This run uses the ASAP7 PDK with modified .lib files. The gates' delay, capacitance and power values were changed, so the results differ from those of the original ASAP7. The other PDK files (.lef, .gds, wire RC) are unchanged.

===== config.mk =====
export PLATFORM = asap7
export DESIGN_NAME = branch_predictor_bht
export DESIGN_NICKNAME = d
export VERILOG_FILES = /design/src/rtl/core_types_pkg.sv /design/src/rtl/branch_predictor_bht_sat_counter2.sv /design/src/rtl/branch_predictor_bht.sv
export SDC_FILE = /design/constraint.sdc
export NUM_CORES = 1
export LEC_CHECK = 0
export BC_NLDM_LIB_FILES = /design/modified/asap7sc7p5t_AO_RVT_FF_nldm_211120.lib /design/modified/asap7sc7p5t_INVBUF_RVT_FF_nldm_220122.lib /design/modified/asap7sc7p5t_OA_RVT_FF_nldm_211120.lib /design/modified/asap7sc7p5t_SIMPLE_RVT_FF_nldm_211120.lib /design/modified/asap7sc7p5t_SEQ_RVT_FF_nldm_220123.lib
export BUFFER_PORTS_ARGS = -buffer_cell BUFx2_ASAP7_75t_R
export CORE_UTILIZATION = 65
export CORNER = BC
export DETAILED_ROUTE_END_ITERATION = 6
export MAX_ROUTING_LAYER = M5
export PLACE_DENSITY = 0.95
export RECOVER_POWER = 50
export SYNTH_ARGS = -nofsm -noshare
export SYNTH_HDL_FRONTEND = slang
export SYNTH_SLANG_ARGS = --single-unit

===== constraint.sdc =====
# times in ps, capacitances in fF
create_clock -name Clock -period 1231 [get_ports Clock]
set_input_delay 184.65 -clock Clock [delete_from_list [all_inputs] [get_ports Clock]]
set_output_delay 184.65 -clock Clock [all_outputs]
set_load 0.5 [all_outputs]

===== src/rtl/core_types_pkg.sv =====
// Shared types for the conditional-branch predictor: counter states,
// the DEC-to-EXE prediction snapshot and the counter step function.
package core_types_pkg;

    // 2-bit saturating counter; bit 1 is the taken prediction.
    typedef enum logic [1:0] {
        SNT = 2'b00,
        WNT = 2'b01,
        WT  = 2'b10,
        ST  = 2'b11
    } bp_ctr_e;

    localparam bp_ctr_e     CTR_INIT     = WNT;
    localparam logic [31:0] PC_STEP      = 32'd4;
    // Widest table index the snapshot can carry.
    localparam int          BP_IDX_MAX_W = 16;

    typedef struct packed {
        logic                    valid;
        logic [31:0]             pc;
        logic [31:0]             target;
        logic                    pred;
        logic [BP_IDX_MAX_W-1:0] idx;
    } bp_exe_entry_t;

    // Saturating step: increments on taken, decrements on not taken.
    function automatic bp_ctr_e ctr_next(bp_ctr_e c, logic up);
        logic [1:0] v;
        v = c;
        if (up && v != 2'b11) begin
            v = v + 2'd1;
        end else if (!up && v != 2'b00) begin
            v = v - 2'd1;
        end
        return bp_ctr_e'(v);
    endfunction

endpackage


===== src/rtl/branch_predictor_bht_sat_counter2.sv =====
// One 2-bit saturating up/down counter of the branch history table.
// Ports: Clock, nReset, i_en (step this cycle), i_up (1=taken), o_ctr.
module sat_counter2
    import core_types_pkg::*;
(
    input  logic    Clock,
    input  logic    nReset,
    input  logic    i_en,
    input  logic    i_up,
    output bp_ctr_e o_ctr
);

    bp_ctr_e r_ctr;

    always_ff @(posedge Clock or negedge nReset) begin
        if (!nReset) begin
            r_ctr <= CTR_INIT;
        end else if (i_en) begin
            r_ctr <= ctr_next(r_ctr, i_up);
        end
    end

    assign o_ctr = r_ctr;

endmodule


===== src/rtl/branch_predictor_bht.sv =====
// Conditional-branch predictor: PC-indexed (optionally gshare) table of
// 2-bit counters. Predicts in DEC, resolves in EXE one cycle later.
// Ports: Clock, nReset; DEC side dec_valid/dec_is_cond/dec_pc/dec_target,
// stall, flush_in; EXE side exe_taken. Outputs predict_taken,
// predict_target, mispredict, redirect_pc, branch_count, mispredict_count.
module branch_predictor_bht
    import core_types_pkg::*;
#(
    parameter int IDX_W  = 6,
    parameter int HIST_W = 6,
    parameter int GSHARE = 0,
    parameter int STAT_W = 32
) (
    input  logic              Clock,
    input  logic              nReset,
    input  logic              dec_valid,
    input  logic              dec_is_cond,
    input  logic [31:0]       dec_pc,
    input  logic [31:0]       dec_target,
    input  logic              stall,
    input  logic              flush_in,
    input  logic              exe_taken,
    output logic              predict_taken,
    output logic [31:0]       predict_target,
    output logic              mispredict,
    output logic [31:0]       redirect_pc,
    output logic [STAT_W-1:0] branch_count,
    output logic [STAT_W-1:0] mispredict_count
);

    localparam int DEPTH = 1 << IDX_W;

    logic [HIST_W-1:0] r_ghr;
    bp_exe_entry_t     r_exe;
    logic [STAT_W-1:0] r_branch_count;
    logic [STAT_W-1:0] r_mispredict_count;

    bp_ctr_e           w_ctr [DEPTH];
    bp_ctr_e           w_rd_ctr;
    logic [IDX_W-1:0]  w_idx;
    logic [IDX_W-1:0]  w_exe_idx;
    logic              w_resolve;
    logic              w_load;
    logic              w_unused;

    assign w_exe_idx = r_exe.idx[IDX_W-1:0];
    assign w_unused  = ^{r_exe.idx[BP_IDX_MAX_W-1:IDX_W],
                         dec_pc[31:IDX_W+2], dec_pc[1:0]};

    always_comb begin
        w_idx = dec_pc[IDX_W+1:2];
        if (GSHARE != 0) begin
            w_idx = w_idx ^ IDX_W'(r_ghr);
        end
    end

    // A flushed EXE slot is discarded without touching any state.
    assign w_resolve = r_exe.valid & ~flush_in;

    // Bypass so a lookup in the resolve cycle sees the updated counter.
    always_comb begin
        w_rd_ctr = w_ctr[w_idx];
        if (w_resolve && w_exe_idx == w_idx) begin
            w_rd_ctr = ctr_next(w_ctr[w_idx], exe_taken);
        end
    end

    for (genvar g = 0; g < DEPTH; g++) begin : g_tbl
        sat_counter2 u_ctr (
            .Clock  (Clock),
            .nReset (nReset),
            .i_en   (w_resolve && w_exe_idx == IDX_W'(g)),
            .i_up   (exe_taken),
            .o_ctr  (w_ctr[g])
        );
    end

    assign predict_taken  = dec_valid & dec_is_cond & ~flush_in
                          & w_rd_ctr[1];
    assign predict_target = predict_taken ? dec_target : '0;

    assign mispredict  = w_resolve & (r_exe.pred ^ exe_taken);
    assign redirect_pc = !mispredict ? '0
                       : exe_taken   ? r_exe.target
                       : r_exe.pc + PC_STEP;

    // A branch behind a mispredict is wrong-path and never enters EXE.
    assign w_load = dec_valid & dec_is_cond & ~stall & ~flush_in
                  & ~mispredict;

    always_ff @(posedge Clock or negedge nReset) begin
        if (!nReset) begin
            r_exe <= '0;
        end else if (w_load) begin
            r_exe <= '{valid:  1'b1,
                       pc:     dec_pc,
                       target: dec_target,
                       pred:   w_rd_ctr[1],
                       idx:    BP_IDX_MAX_W'(w_idx)};
        end else begin
            r_exe.valid <= 1'b0;
        end
    end

    // History is non-speculative: shifted only at resolution.
    always_ff @(posedge Clock or negedge nReset) begin
        if (!nReset) begin
            r_ghr <= '0;
        end else if (w_resolve) begin
            r_ghr <= HIST_W'({r_ghr, exe_taken});
        end
    end

    always_ff @(posedge Clock or negedge nReset) begin
        if (!nReset) begin
            r_branch_count     <= '0;
            r_mispredict_count <= '0;
        end else if (w_resolve) begin
            if (r_branch_count != '1) begin
                r_branch_count <= r_branch_count + 1'b1;
            end
            if (mispredict && r_mispredict_count != '1) begin
                r_mispredict_count <= r_mispredict_count + 1'b1;
            end
        end
    end

    assign branch_count     = r_branch_count;
    assign mispredict_count = r_mispredict_count;

endmodule


===== asap7_excerpts/config.mk =====
# Some lines of asap7/config.mk
# A value set with ?= is a default, which the design's own settings replace.
export DONT_USE_CELLS          = *x1p*_ASAP7* *xp*_ASAP7*
export DONT_USE_CELLS          += SDF* ICG*
export IO_PLACER_H             ?= M4
export IO_PLACER_V             ?= M5
export MIN_ROUTING_LAYER       ?= M2
export MIN_CLK_ROUTING_LAYER   ?= M4
export MAX_ROUTING_LAYER       ?= M7

===== asap7_excerpts/tech.lef =====
# Some lines of asap7/lef/asap7_tech_1x_201209.lef
LAYER M1
  TYPE ROUTING ;
  DIRECTION VERTICAL ;
  PITCH 0.036 ;
  WIDTH 0.018 ;
END M1
LAYER M2
  TYPE ROUTING ;
  DIRECTION HORIZONTAL ;
  WIDTH 0.018 ;
  PITCH 0.045 0.036 ;
END M2
LAYER M3
  TYPE ROUTING ;
  DIRECTION VERTICAL ;
  PITCH 0.036 ;
  WIDTH 0.018 ;
END M3
LAYER M4
  TYPE ROUTING ;
  DIRECTION HORIZONTAL ;
  PITCH 0.048 ;
  WIDTH 0.024 ;
END M4
LAYER M5
  TYPE ROUTING ;
  DIRECTION VERTICAL ;
  PITCH 0.048 ;
  WIDTH 0.024 ;
END M5
LAYER M6
  TYPE ROUTING ;
  DIRECTION HORIZONTAL ;
  PITCH 0.064 ;
  WIDTH 0.032 ;
END M6
LAYER M7
  TYPE ROUTING ;
  DIRECTION VERTICAL ;
  PITCH 0.064 ;
  WIDTH 0.032 ;
  TYPE ROUTING ;
  DIRECTION VERTICAL ;
END M7
# Some lines of asap7/lef/asap7sc7p5t_28_R_1x_220121a.lef
SITE asap7sc7p5t
  CLASS CORE ;
  SIZE 0.054 BY 0.270 ;
END asap7sc7p5t

===== asap7_excerpts/setRC.tcl =====
# Some lines of asap7/setRC.tcl
# Resistance in kohm and capacitance in fF, per um of wire. Final timing uses extracted values instead.
set_layer_rc -layer M2 -resistance 4.62311E-02 -capacitance 1.84542E-01
set_layer_rc -layer M3 -resistance 3.63251E-02 -capacitance 1.53955E-01
set_layer_rc -layer M4 -resistance 2.03083E-02 -capacitance 1.89434E-01
set_layer_rc -layer M5 -resistance 1.93005E-02 -capacitance 1.71593E-01
set_layer_rc -layer M6 -resistance 1.18619E-02 -capacitance 1.76146E-01
set_layer_rc -layer M7 -resistance 1.25311E-02 -capacitance 1.47030E-01
set_wire_rc -signal -resistance 3.23151E-02 -capacitance 1.73323E-01
set_wire_rc -clock -resistance 5.13971E-02 -capacitance 1.44549E-01

===== asap7_excerpts/modified/cells.lib =====
/* modified .lib (not the original values) */
/* Excerpt of the modified library that the flow read. Cells: for some kinds of gate, the type with
   the most instances after synthesis (run 1). It also covers part of the worst setup path after
   layout (run 1). Delay tables are given for some arcs of that path, cut to the rows and columns
   near its slews and loads. The other tables are samples, cut to their first index points. Units
   and nominal conditions, the same in each file, are given once. Other cells, attributes and tables
   are omitted. */
/* /design/modified/asap7sc7p5t_AO_RVT_FF_nldm_211120.lib (modified) */
library (asap7sc7p5t_AO_RVT_FF_nldm_211120) {
  delay_model : table_lookup;
  capacitive_load_unit (1,ff);
  leakage_power_unit : "1pW";
  time_unit : "1ps";
  voltage_unit : "1V";
  input_threshold_pct_fall : 50;
  input_threshold_pct_rise : 50;
  nom_voltage : 0.77;
  output_threshold_pct_fall : 50;
  output_threshold_pct_rise : 50;
  slew_lower_threshold_pct_fall : 10;
  slew_lower_threshold_pct_rise : 10;
  slew_upper_threshold_pct_fall : 90;
  slew_upper_threshold_pct_rise : 90;
  lu_table_template (delay_template_7x7_x1) {
    variable_1 : input_net_transition;
    variable_2 : total_output_net_capacitance;
  }
  power_lut_template (power_template_7x7_x1) {
    variable_1 : input_transition_time;
    variable_2 : total_output_net_capacitance;
  }
  cell (AO21x1_ASAP7_75t_R) {
    area : 0.08748;
    leakage_power () {
      value : 44.2882;
    }
    pin (Y) {
      direction : output;
      function : "(A1 * A2) + (B)";
      timing () {
        related_pin : "A1";
        timing_sense : positive_unate;
        timing_type : combinational;
        cell_rise (delay_template_7x7_x1) {
          index_1 ("5, 10, 20");
          index_2 ("0.72, 1.44");
          values ( \
            "11.4441, 13.5553", \
            "12.259, 14.3736", \
            "13.6081, 15.7615" \
          );
        }
      }
      internal_power () {
        related_pin : "B";
        when : "(!A1 * !A2)";
        rise_power (power_template_7x7_x1) {
          index_1 ("5, 10");
          index_2 ("0.72, 1.44, 2.88");
          values ( \
            "0.171897, 0.179984, 0.186997", \
            "0.163643, 0.170298, 0.177556" \
          );
        }
      }
    }
    pin (A1) {
      direction : input;
      capacitance : 0.607608;
      rise_capacitance : 0.607608;
      fall_capacitance : 0.599365;
    }
    pin (A2) {
      direction : input;
      capacitance : 0.62149;
      rise_capacitance : 0.62149;
      fall_capacitance : 0.621321;
    }
    pin (B) {
      direction : input;
      capacitance : 0.621774;
      rise_capacitance : 0.614282;
      fall_capacitance : 0.621774;
    }
  }
}
/* /design/modified/asap7sc7p5t_INVBUF_RVT_FF_nldm_220122.lib (modified) */
library (asap7sc7p5t_INVBUF_RVT_FF_nldm_211120) {
  lu_table_template (delay_template_7x7_x1) {
    variable_1 : input_net_transition;
    variable_2 : total_output_net_capacitance;
  }
  cell (BUFx2_ASAP7_75t_R) {
    area : 0.0729;
    leakage_power () {
      value : 47.8382;
    }
    pin (Y) {
      direction : output;
      function : "A";
      timing () {
        related_pin : "A";
        timing_sense : positive_unate;
        timing_type : combinational;
        cell_fall (delay_template_7x7_x1) {
          index_1 ("5, 10, 20, 40, 80, 160, 320");
          index_2 ("1.44, 2.88, 5.76, 11.52, 23.04, 46.08, 92.16");
          values ( \
            "20.8964, 24.3446, 30.2968, 41.1263, 62.1219, 103.905, 187.35", \
            "23.4515, 26.9024, 32.8088, 43.6351, 64.6539, 106.423, 189.868", \
            "28.3274, 31.7919, 37.7025, 48.463, 69.4702, 111.267, 194.721", \
            "35.7444, 39.4107, 45.523, 56.4247, 77.4588, 119.221, 202.678", \
            "46.0732, 50.0259, 56.3065, 67.5101, 88.4883, 130.185, 213.291", \
            "60.38, 64.7533, 71.6035, 83.0287, 104.069, 145.703, 229.122", \
            "80.9036, 85.9089, 93.5179, 105.634, 127.01, 168.78, 252.391" \
          );
        }
      }
    }
    pin (A) {
      direction : input;
      capacitance : 0.738614;
      rise_capacitance : 0.738614;
      fall_capacitance : 0.738184;
    }
  }
  cell (INVx1_ASAP7_75t_R) {
    area : 0.04374;
    leakage_power () {
      value : 20.5482;
    }
    pin (Y) {
      direction : output;
      function : "!A";
      timing () {
        related_pin : "A";
        timing_sense : negative_unate;
        timing_type : combinational;
        cell_rise (delay_template_7x7_x1) {
          index_1 ("5, 10");
          index_2 ("0.72, 1.44");
          values ( \
            "5.09658, 7.03448", \
            "6.54694, 8.68469" \
          );
        }
      }
    }
    pin (A) {
      direction : input;
      capacitance : 0.888831;
      rise_capacitance : 0.888781;
      fall_capacitance : 0.888831;
    }
  }
}
/* /design/modified/asap7sc7p5t_OA_RVT_FF_nldm_211120.lib (modified) */
library (asap7sc7p5t_OA_RVT_FF_nldm_211120) {
  lu_table_template (delay_template_7x7_x1) {
    variable_1 : input_net_transition;
    variable_2 : total_output_net_capacitance;
  }
  cell (OA211x2_ASAP7_75t_R) {
    area : 0.11664;
    leakage_power () {
      value : 63.7246;
    }
    pin (Y) {
      direction : output;
      function : "(A1 * B * C) + (A2 * B * C)";
      timing () {
        related_pin : "A1";
        timing_sense : positive_unate;
        timing_type : combinational;
        cell_fall (delay_template_7x7_x1) {
          index_1 ("80, 160");
          index_2 ("1.44, 2.88");
          values ( \
            "29.8241, 32.2777", \
            "37.7903, 40.411" \
          );
        }
      }
    }
    pin (A1) {
      direction : input;
      capacitance : 0.627753;
      rise_capacitance : 0.622501;
      fall_capacitance : 0.627753;
    }
    pin (A2) {
      direction : input;
      capacitance : 0.661686;
      rise_capacitance : 0.661278;
      fall_capacitance : 0.661686;
    }
    pin (B) {
      direction : input;
      capacitance : 0.50694;
      rise_capacitance : 0.50694;
      fall_capacitance : 0.499138;
    }
    pin (C) {
      direction : input;
      capacitance : 0.518823;
      rise_capacitance : 0.518823;
      fall_capacitance : 0.509405;
    }
  }
}
/* /design/modified/asap7sc7p5t_SIMPLE_RVT_FF_nldm_211120.lib (modified) */
library (asap7sc7p5t_SIMPLE_RVT_FF_nldm_250407) {
  lu_table_template (delay_template_7x7) {
    variable_1 : input_net_transition;
    variable_2 : total_output_net_capacitance;
  }
  power_lut_template (power_template_7x7) {
    variable_1 : input_transition_time;
    variable_2 : total_output_net_capacitance;
  }
  cell (AND2x2_ASAP7_75t_R) {
    area : 0.08748;
    cell_leakage_power : 62.1449;
    leakage_power () {
      value : 62.1449;
    }
    pin (Y) {
      direction : output;
      function : "(A * B)";
      timing () {
        related_pin : "A";
        timing_sense : positive_unate;
        timing_type : combinational;
        cell_fall (delay_template_7x7) {
          index_1 ("160, 320");
          index_2 ("1.44, 2.88");
          values ( \
            "47.2004, 50.2978", \
            "64.7586, 68.2789" \
          );
        }
      }
    }
    pin (A) {
      direction : input;
      capacitance : 0.537251;
      rise_capacitance : 0.537251;
      fall_capacitance : 0.526524;
    }
    pin (B) {
      direction : input;
      capacitance : 0.54816;
      rise_capacitance : 0.547332;
      fall_capacitance : 0.54816;
    }
  }
  cell (NAND2x1_ASAP7_75t_R) {
    area : 0.08748;
    cell_leakage_power : 29.9393;
    leakage_power () {
      value : 29.9393;
    }
    pin (Y) {
      direction : output;
      function : "(!A) + (!B)";
      timing () {
        related_pin : "A";
        timing_sense : negative_unate;
        timing_type : combinational;
        cell_rise (delay_template_7x7) {
          index_1 ("5, 10");
          index_2 ("0.72, 1.44, 2.88");
          values ( \
            "10.0814, 12.6844, 17.7441", \
            "12.2122, 14.8307, 19.9248" \
          );
        }
      }
      internal_power () {
        related_pin : "B";
        rise_power (power_template_7x7) {
          index_1 ("5, 10");
          index_2 ("0.72, 1.44, 2.88");
          values ( \
            "0.240863, 0.263341, 0.283908", \
            "0.219681, 0.239183, 0.261867" \
          );
        }
      }
    }
    pin (A) {
      direction : input;
      capacitance : 1.23004;
      rise_capacitance : 1.23004;
      fall_capacitance : 1.19165;
    }
    pin (B) {
      direction : input;
      capacitance : 1.23183;
      rise_capacitance : 1.22999;
      fall_capacitance : 1.23183;
    }
  }
  cell (NOR2x1_ASAP7_75t_R) {
    area : 0.08748;
    cell_leakage_power : 22.019;
    leakage_power () {
      value : 22.019;
    }
    pin (Y) {
      direction : output;
      function : "(!A * !B)";
      timing () {
        related_pin : "A";
        timing_sense : negative_unate;
        timing_type : combinational;
        cell_rise (delay_template_7x7) {
          index_1 ("5, 10");
          index_2 ("0.72, 1.44, 2.88");
          values ( \
            "9.74749, 12.4614, 17.7693", \
            "11.4984, 14.2988, 19.6333" \
          );
        }
      }
    }
    pin (A) {
      direction : input;
      capacitance : 1.49253;
      rise_capacitance : 1.44227;
      fall_capacitance : 1.49253;
    }
    pin (B) {
      direction : input;
      capacitance : 1.51274;
      rise_capacitance : 1.51274;
      fall_capacitance : 1.51006;
    }
  }
  cell (OR3x1_ASAP7_75t_R) {
    area : 0.08748;
    cell_leakage_power : 25.4823;
    leakage_power () {
      value : 25.4823;
    }
    pin (Y) {
      direction : output;
      function : "(A) + (B) + (C)";
      timing () {
        related_pin : "A";
        timing_sense : positive_unate;
        timing_type : combinational;
        cell_rise (delay_template_7x7) {
          index_1 ("5, 10, 20");
          index_2 ("0.72, 1.44");
          values ( \
            "13.5803, 16.4099", \
            "15.4934, 18.3265", \
            "18.1065, 20.9804" \
          );
        }
      }
    }
    pin (A) {
      direction : input;
      capacitance : 0.732138;
      rise_capacitance : 0.732138;
      fall_capacitance : 0.730763;
    }
    pin (B) {
      direction : input;
      capacitance : 0.686769;
      rise_capacitance : 0.673635;
      fall_capacitance : 0.686769;
    }
    pin (C) {
      direction : input;
      capacitance : 0.72382;
      rise_capacitance : 0.709143;
      fall_capacitance : 0.72382;
    }
  }
  cell (TIEHIx1_ASAP7_75t_R) {
    area : 0.04374;
    cell_leakage_power : 0.33729;
    leakage_power () {
      value : 0.33729;
    }
    pin (H) {
      direction : output;
      function : "1";
    }
  }
  cell (XNOR2x2_ASAP7_75t_R) {
    area : 0.16038;
    cell_leakage_power : 100.337;
    leakage_power () {
      value : 100.337;
    }
    pin (Y) {
      direction : output;
      function : "(A * B) + (!A * !B)";
      timing () {
        related_pin : "A";
        timing_sense : non_unate;
        timing_type : combinational;
        cell_rise (delay_template_7x7) {
          index_1 ("5, 10, 20");
          index_2 ("1.44, 2.88, 5.76");
          values ( \
            "24.0529, 26.6831, 31.4053", \
            "25.3932, 28.0297, 32.747", \
            "27.739, 30.372, 35.1016" \
          );
        }
      }
    }
    pin (A) {
      direction : input;
      capacitance : 1.00648;
      rise_capacitance : 1.00052;
      fall_capacitance : 1.00648;
    }
    pin (B) {
      direction : input;
      capacitance : 0.943336;
      rise_capacitance : 0.943336;
      fall_capacitance : 0.853942;
    }
  }
}
/* /design/modified/asap7sc7p5t_SEQ_RVT_FF_nldm_220123.lib (modified) */
library (asap7sc7p5t_SEQ_RVT_FF_nldm_220123) {
  lu_table_template (delay_template_7x7) {
    variable_1 : input_net_transition;
    variable_2 : total_output_net_capacitance;
  }
  power_lut_template (passive_power_template_7x1) {
    variable_1 : input_transition_time;
  }
  cell (DFFASRHQNx1_ASAP7_75t_R) {
    area : 0.37908;
    leakage_power () {
      value : 125.843;
    }
    pin (QN) {
      direction : output;
      function : "IQN";
      timing () {
        related_pin : "CLK";
        timing_sense : non_unate;
        timing_type : rising_edge;
        cell_rise (delay_template_7x7) {
          index_1 ("5, 10, 20");
          index_2 ("0.72, 1.44");
          values ( \
            "50.9826, 55.8566", \
            "53.0734, 57.9614", \
            "56.8102, 61.6987" \
          );
        }
      }
    }
    pin (CLK) {
      direction : input;
      capacitance : 0.483026;
      rise_capacitance : 0.483026;
      fall_capacitance : 0.48284;
      internal_power () {
        when : "(!D * !RESETN * !SETN * !QN)";
        rise_power (passive_power_template_7x1) {
          index_1 ("5, 10");
          values ( \
            "0.4014, 0.395592" \
          );
        }
      }
    }
    pin (D) {
      direction : input;
      capacitance : 0.598492;
      rise_capacitance : 0.598492;
      fall_capacitance : 0.595691;
    }
    pin (RESETN) {
      direction : input;
      capacitance : 0.770793;
      rise_capacitance : 0.770793;
      fall_capacitance : 0.768291;
    }
    pin (SETN) {
      direction : input;
      capacitance : 1.11788;
      rise_capacitance : 1.11563;
      fall_capacitance : 1.11788;
    }
    ff (IQN,IQNN) {
      clear : "!SETN";
      clocked_on : "CLK";
      next_state : "!D";
      preset : "!RESETN";
    }
  }
}

The following results are with the modified .lib, not the original.
# Cells and area after synthesis (run 1), for the excerpt's cell types
# synth_cell_usage
cell	count	area_um2
DFFASRHQNx1	258	97.803
AO21x1	255	22.307
INVx1	235	10.279
NAND2x1	135	11.810
NOR2x1	121	10.585
AND2x2	117	10.235
BUFx2	112	8.165
OA211x2	82	9.564
OR3x1	69	6.036
XNOR2x2	46	7.377
TIEHIx1	1	0.044
types not in the excerpt (25)	427	48.274
all cells	1858	242.480

# Cell delays on the worst setup path of the routed design (run 1)
# Extracted parasitics: loads include the wires, and delays are computed at the effective capacitance, not at the whole load.
# layout_path_start
path_type	input to output
port_arrival_ps	184.7
# layout_path_arcs
cell	arc	edge_in_out	wire_delay_in_ps	input_slew_ps	load_fF	arc_delay_ps	out_arrival_ps
BUFx2	A to Y	fall to fall	0.1	0.2	57.68	107.1	291.8
BUFx2	A to Y	fall to fall	4.0	256.3	85.02	202.6	498.3
AND2x2	A to Y	fall to fall	29.4	388.9	0.98	71.1	598.8
OA33x2	B1 to Y	fall to fall	0.1	16.1	28.87	42.0	641.0
OA211x2	A1 to Y	fall to fall	20.0	95.6	1.71	31.7	692.6
BUFx2	A to Y	fall to fall	0.4	12.8	0.90	23.5	716.6
# layout_capture
arrival_ps	716.7
t_required_ps	1046.3
path_slack_ps	329.7

The following results are with the modified .lib, not the original.
==> results of run 1 <==
cells by family (layout without fill, tap and decap cells):
family	Yosys count	count (layout)
AND/OR/NAND/NOR	631	631
buffers and inverters	349	489
XOR/XNOR	57	57
flip-flops	258	258
AO/OA/AOI/OAI	562	562
other	1	258
synth_stat cells (all sizes together) (15+ instances only):
| library cell | n | area [um2] |
|---|---|---|
| AND3 | 109 | 9.54 |
| XNOR2 | 47 | 7.55 |
| AOI21 | 23 | 2.68 |
| DFFASRHQN | 258 | 97.8 |
| AO21 | 255 | 22.3 |
| INV | 235 | 10.3 |
| OAI21 | 58 | 6.77 |
| OR3 | 69 | 6.04 |
| AND2 | 117 | 10.2 |
| AND4 | 15 | 1.55 |
| OR2 | 20 | 1.75 |
| NOR2 | 121 | 10.6 |
| BUF | 114 | 8.46 |
| AO221 | 38 | 5.54 |
| OR4 | 29 | 2.99 |
| OA21 | 60 | 6.12 |
| NAND2 | 135 | 11.8 |
| OA211 | 82 | 9.56 |
critical path: stages:
cell and delay (ps):
BUFx2 107, BUFx2 203, AND2x2 71, OA33x2 42, OA211x2 32, BUFx2 24
how the worst max path moves through the flow:
stage / startpoint / end / slack (ps) / cells past startpoint
3_3_place_gp: exe_taken / r_exe[37] / 344 / 9
4_1_cts: r_exe[51] / redirect_pc[31] / 378 / 8
3_5_place_dp: exe_taken / r_exe[63] / 330 / 10
5_1_grt: exe_taken / predict_target[14] / 320 / 6
6_report: exe_taken / predict_target[14] / 330 / 6
2_1_floorplan: dec_pc[2] / predict_target[1] / 545 / 10
layer usage:
metal  wire [um]  vias up  track usage [%]
M6             0        0                -
M4           886      156             4.66
M3          2760     1739             29.7
M1             -     6832                -
M2          1590    10174             31.2
M7             0        -                -
M5           142        0             2.63
final cells by class:
class	count	share of cell area [%]
clock buffer	38	1.93
timing repair buffer	209	5.81
tap	142	1.53
inverter	235	3.81
clock inverter	7	0.129
tie	258	4.17
multi-input combinational	1250	46.5
sequential	258	36.1
flip-flops by register name, summed over array words and instances, names as in the netlist:
register,cells
r_exe,66
branch_count,32
mispredict_count,32
g_tbl.u_ctr.o_ctr,128
power breakdown:
part	internal (uW)	switching, uW
Clock	88.9	111
Combinational	94.5	84.8
Sequential	346	36.9
Total	529	233
per-stage QoR:
step	std cells	area, um2	setup WS (ps)
after global routing	2397	271	320
after detailed placement	2352	266	330
final	2397	271	330
after CTS	2397	271	378
after global placement	2351	265	344
after floorplan	2115	254	545
==> results.toml, run 1 <==
[timing]
post-route-period-util_pct = 73.2
drv_slew = 458
fin_crit_ps = 901
setup_tns_ps = 0
relSlewSlack_pct = -83.7
setup_violations = 0
fin_skew_ps = 9.56
hold_viol_final = 0
tightest_slew_ps = 588
hold_ws_ps = 51.1
grt_setup_unrepaired = "false"
fmax_mhz = 1110

[logic_synthesis]
synthSimpleGateAreaFrac_pct = 23.3
yosysUniqueCellTypes = 36
synth_fa_ha_area_share_pct = 0
syn-cell-area_um2 = 242
synth_compound_area_share_pct = 24.8
synth-seq-area-share_pct = 40.3
synth_async_sr_flop_share_pct = 100
synth-seq-cells = 258
synth_comb_area_leader = "compound AO/OA/AOI/OAI gates"
synth_cells = 1858
ys.warnings.count = 1
synth_xor_area_share_pct = 3.78
syn_avg_cell_area_um2 = 0.131
synth_top_flop_cell = "DFFASRHQNx1"

[cells_and_area]
seq_area_um2 = 97.8
utilization_pct = 73.3
n_fill_cell = 1633
drive_above_1_share_pct = 26.8
nNetsFinal = 2308
syn_to_final_growth_pct = 11.7
num_antenna_cells = 0
multi_input_area_um2 = 126
final_cell_mix = "DFFASRHQNx1 (258), TIEHIx1 (258), AO21x1 (255)"

[status]
violations = "capacitance limit, slew limit"
status = "finished, violations left"

[floorplanning]
dieArea_um2 = 454
start_util_pct = 65.6
core_area_um2 = 370
die-height_um = 21.3
row_count = 71
die_w_um = 21.3
io_pins = 201

[grt]
grt_util_all_layers_pct = 18.2
overflow = 0
grt_pass1_wl_um = 8480
grt_max_degree = 101
grt_pass1_vias = 17227

[placement]
numPortBuffers = 200
dp_hpwl_um = 3810
gp_congestion = 0.679

[clocking]
cts_tree = "done"
post_cts.repair.setup_buffers = 0
cts_buffer_depth = 3
htree_levels = 1
numCtsBuffers = 25
cts_hold_buf = 0
cts-root-buf = "BUFx4"
path_clk_slew_ps = 22
ctsResizeCount = 0
clock_latency_ps = 129
clock-sinks = 258

[power_and_ir_drop]
p_per_area_nw_per_um2 = 2820
leakagePower_uw = 0.0875
power_uw = 762
ir_drop_mv = 1.37

[worst_setup_path]
critPathArrivalTime_ps = 717
reg2reg_slack_ps = 517
r2r-end = "r_exe[63]"
endpoint_kind = "primary output"
critPathRequiredTime_ps = 1046
rr_worst_depth = 9
timing.rr.start = "r_exe[16]"
worstSetupPathType = "in2out"
crit_fanout = 100
critPathLaunchType = "input pin"

[route]
antenna_left = 0
wirelength_um = 5380
wl_per_cell_um = 2.25
vias_per_cell = 7.89
first_pass_iters = 4
drtIter0Drc = 585
drc = 0
vias = 18901

[run]
max-cap-violations = 2

[hold_path]
worstHoldEndpoint = "g_tbl[37].u_ctr.o_ctr[1]"
worstHoldStart = "g_tbl[37].u_ctr.o_ctr[1]"
hold_depth = 1
hp-class = "reg2reg"
Note: power is estimated with default switching activity, not from simulation.
==> inputs of run 2 (changes only) <==
Settings changed: CORE_UTILIZATION 65 to 60, PLACE_DENSITY 0.95 to 0.94.
Clock period 1231 ps to 940 ps, I/O delays scaled along.
The following results are with the modified .lib, not the original.
==> run 2 against run 1 <==
  * The flow still finishes with violations (capacitance limit, slew limit)
  * Global-route usage fell by 0.49 points
  * Setup slack got worse by 220 ps
  * Clock power rose by 30%
  * Cell count increased by 0.38%
  * Total power grew 31%
  * Critical endpoint is now predict_target[5]
  * Largest power group unchanged
==> results.toml, run 2 (synthesized netlist as in run 1, its figures left out) <==
[cells_and_area]
syn_to_final_growth_pct = 11.9
nNetsFinal = 2313
n_fill_cell = 1743
num_antenna_cells = 0
largest_reg_flops = 128
drive_above_1_share_pct = 26.8
final_cell_mix = "DFFASRHQNx1 (258), TIEHIx1 (258), AO21x1 (255)"

[power_and_ir_drop]
ir_drop_mv = 1.22
p_per_area_nw_per_um2 = 3670
leakagePower_uw = 0.0878
power_uw = 996

[hold_path]
hp-class = "in2reg"

[timing]
tightest_slew_ps = 545
fin_crit_ps = 833
post-route-period-util_pct = 88.6
fin_skew_ps = 8.54
setup_violations = 0
hold_viol_final = 0
setup_tns_ps = 0
drv_slew = 341
setup_ws_ps = 107
fmax_mhz = 1200
grt_setup_unrepaired = "false"
relSlewSlack_pct = -70.3

[route]
drtIter0Drc = 600
first_pass_iters = 5
wl_per_cell_um = 2.33
vias_per_cell = 7.97
wirelength_um = 5600
drc = 0
vias = 19185
antenna_left = 0

[floorplanning]
core_area_um2 = 400
dieArea_um2 = 489
start_util_pct = 60.6
io_pins = 201
die-height_um = 22.1
row_count = 74
die_w_um = 22.1

[grt]
overflow = 0
gr-max-usage-layer = "M2"
use_m4_pct = 4.59
grt_pass1_vias = 17457
grt_pass1_wl_um = 8710
grt_max_degree = 97
grt_util_all_layers_pct = 17.7
grt_util_m2_pct = 30.7
m3_usage_pct = 28.8

[worst_setup_path]
critPathLaunchType = "input pin"
critPathArrivalTime_ps = 692
worstSetupPathType = "in2out"
endpoint_kind = "primary output"
reg2reg_slack_ps = 376
critPathRequiredTime_ps = 799
crit_fanout = 40

[clocking]
path_clk_slew_ps = 21
cts_tree = "done"
clock_latency_ps = 130
numCtsBuffers = 25
post_cts.repair.setup_buffers = 0
ctsResizeCount = 0
cts_hold_buf = 0
clock-sinks = 258
htree_levels = 1
cts-root-buf = "BUFx4"
cts_buffer_depth = 3

[placement]
numPortBuffers = 200
dp_slack_ps = 244
dp_hpwl_um = 3950
gp_congestion = 0.691

[status]
status = "finished, violations left"
violations = "capacitance limit, slew limit"

[run]
max-cap-violations = 2
[run 2: cell types whose count changed in the layout (fill, tap and decap cells not counted)]
cell,delta
BUFx16f,+1
BUFx6f,-1
BUFx3,+6
INVx3,+1
INVx5,+1
INVx1,+2
BUFx2,-7
[run 2: per-layer routing]
layer / wire (um) / vias to the layer above
M3: 2860 / 1845
M6: 0 / 0
M2: 1650 / 10332
M7: 0 / -
M5: 139 / 0
M4: 946 / 168
M1: - / 6840
[run 2: per-stage QoR]
stage | instances | utilization, % | hold slack [ps] | area, um2
final | 2406 | 67.8 | 22.0 | 271
after global routing | 2406 | 67.8 | 13.2 | 271
after CTS | 2404 | 67.8 | 17.6 | 271
after detailed placement | 2361 | 66.4 | 50.5 | 266
after global placement | 2360 | 66.3 | 50.1 | 265
after floorplan | 2115 | - | 49.1 | 254
[run 2: final timing paths]
kind	startpoint	to	depth (start not counted)
worst max-delay path	exe_taken	predict_target[5]	8
max in group asynchronous	nReset	g_tbl[62].u_ctr.o_ctr[0]	2
worst min register to register	g_tbl[46].u_ctr.o_ctr[1]	g_tbl[46].u_ctr.o_ctr[1]	1
min in group asynchronous	nReset	g_tbl[33].u_ctr.o_ctr[1]	1
worst min-delay path	dec_pc[24]	r_exe[73]	2
worst max register to register	r_exe[16]	r_exe[41]	10
[run 2: cell type report]
cell class	count	area [um2]	area share, %
flip-flops and latches	258	97.8	36.0
well taps	148	4.32	1.59
inverters	235	10.3	3.80
clock buffers	32	4.80	1.77
multi-input cells	1250	126	46.4
tie cells	258	11.3	4.16
clock inverters	11	0.612	0.226
repair buffers	214	16.4	6.03
[run 2: power by group]
| group | internal [uW] | switching (uW) | leakage [uW] |
|---|---|---|---|
| registers | 453 | 48.2 | 0.0204 |
| clock network | 112 | 150 | 0.00241 |
| logic | 123 | 111 | 0.0649 |
| total | 687 | 309 | 0.0878 |
[run 2: critical path, stage by stage]
cell,delay [ps]
BUFx2,79
INVx1,109
BUFx2,122
BUFx16f,71
NAND2x1,26
OA21x2,34
OA211x2,29
BUFx2,21
==> inputs of run 3 (changes only) <==
Settings changed: PLACE_DENSITY 0.94 to 0.83.
The following results are with the modified .lib, not the original.
==> run 3 against run 2 <==
  * The run still ends with capacitance limit, slew limit unresolved
  * Combinational power barely moved
  * Critical path depth did not move
  * First-iteration DRC count fell by 14%
  * Routed wire length fell by 3.6%
  * Largest cell class unchanged
==> results.toml, run 3 (synthesized netlist as in run 1, its figures left out) <==
[floorplanning]
start_util_pct = 60.6
die_w_um = 22.1
die-height_um = 22.1
row_count = 74
dieArea_um2 = 489
core_area_um2 = 400
io_pins = 201

[worst_setup_path]
crit_chain = "OR4x2 > OR4x2 > OR5x1 > OR4x1 > NOR3x2 > OR3x1 > AND4x2 > BUFx2"
endpoint_kind = "primary output"
cp.buffers_inverters = 1
critPathLaunchType = "flip-flop"
cp_top_family = "simple AND/OR/NAND/NOR gates"
path_common_cell = "OR4x2"
crit_fanout = 15
worstSetupPathType = "reg2out"
critPathRequiredTime_ps = 799
critPathArrivalTime_ps = 664
cpPeakStageDelay_ps = 111
slowest_stage = "DFFASRHQNx1"

[timing]
setup_violations = 0
drv_slew = 291
fin_skew_ps = 12.5
fin_crit_ps = 805
fmax_mhz = 1240
tightest_slew_ps = 689
post-route-period-util_pct = 85.7
hold_viol_final = 0
grt_setup_unrepaired = "false"
setup_tns_ps = 0
relSlewSlack_pct = -115

[cells_and_area]
nNetsFinal = 2312
largest_reg_flops = 128
final_cell_mix = "DFFASRHQNx1 (258), TIEHIx1 (258), AO21x1 (255)"
utilization_pct = 67.8
syn_to_final_growth_pct = 11.9
drive_above_1_share_pct = 26.6
num_antenna_cells = 0
final_cells = 2405

[placement]
dp_cells = 2361
gp_congestion = 0.654
numPortBuffers = 200
dp_hpwl_um = 3800

[clocking]
cts_tree = "done"
htree_levels = 1
cts_buffer_depth = 3
numCtsBuffers = 26
clock-sinks = 258
post_cts.repair.setup_buffers = 0
cts_hold_buf = 0
ctsResizeCount = 0
cts-root-buf = "BUFx4"
clock_latency_ps = 137
path_clk_slew_ps = 23

[grt]
grt_pass1_wl_um = 8390
m3_usage_pct = 26.7
overflow = 0
gr-max-usage-layer = "M2"
grt_util_all_layers_pct = 17.0
grt_max_degree = 116
grt_pass1_vias = 16898
use_m4_pct = 4.72
grt_util_m2_pct = 30.6

[status]
status = "finished, violations left"
violations = "capacitance limit, slew limit"

[route]
vias = 18680
antenna_left = 0
drtIter0Drc = 513
first_pass_iters = 4
wl_m4_um = 816
wl_per_cell_um = 2.25
wl_m3_um = 2660
vias_per_cell = 7.77
drc = 0
wl_m2_um = 1800
wirelength_um = 5400

[run]
max-cap-violations = 1

[power_and_ir_drop]
p_per_area_nw_per_um2 = 3690
leakagePower_uw = 0.0877
ir_drop_mv = 1.45

[hold_path]
hp-class = "in2reg"
[run 3: cell types whose count changed in the layout (fill, tap and decap cells not counted)]
cell	before	now
BUFx16f	1	0
BUFx3	8	5
BUFx6f	0	1
BUFx8	22	23
CKINVDCx6p67	0	1
INVx1	240	243
INVx2	3	1
INVx3	2	1
INVx4	0	1
INVx5	1	0
[run 3: where the power goes]
group          leakage [uW]  internal (uW)  switching [uW]
Sequential           0.0204            453            47.4
Combinational        0.0648            122             110
Clock               0.00249            117             151
Total                0.0877            692             308
[run 3: path summary, 6_finish.rpt]
| path | start | to | slack (ps) | depth (start not counted) |
|---|---|---|---|---|
| max in group asynchronous | nReset | g_tbl[23].u_ctr.o_ctr[0] | 298 | 2 |
| setup reg to reg | r_exe[16] | r_exe[22] | 404 | 9 |
| setup / recovery | r_exe[51] | redirect_pc[31] | 135 | 8 |
| hold reg to reg | g_tbl[46].u_ctr.o_ctr[1] | g_tbl[46].u_ctr.o_ctr[1] | 52 | 1 |
| min in group asynchronous | nReset | g_tbl[1].u_ctr.o_ctr[1] | 115 | 1 |
| hold / removal | dec_pc[20] | r_exe[69] | 15 | 2 |
[run 3: final cells by class]
cell class,count,area [um2]
inverter,235,10.3
tie,258,11.3
sequential,258,97.8
fill,2049,129
clock buffer,32,4.90
timing repair buffer,212,16.0
clock inverter,12,0.889
multi-input combinational,1250,126
tap,148,4.32
[run 3: per-layer routing]
| metal | vias up | part of all wire (%) |
|---|---|---|
| M3 | 1475 | 49 |
| M4 | 155 | 15 |
| M2 | 10212 | 33 |
| M1 | 6838 | - |
| M5 | 0 | 2.4 |
| M7 | - | 0 |
| M6 | 0 | 0 |
[run 3: per-stage QoR]
stage | setup slack, ps | cell area, um2 | hold WS (ps) | total power [uW]
after detailed placement | 246 | 266 | 50.8 | 739
after floorplan | 342 | 254 | 49.1 | 695
after global routing | 115 | 271 | 5.93 | 1020
final | 135 | 271 | 15.2 | 1000
after global placement | 255 | 266 | 50.0 | 737
after CTS | 135 | 272 | 10.3 | 995
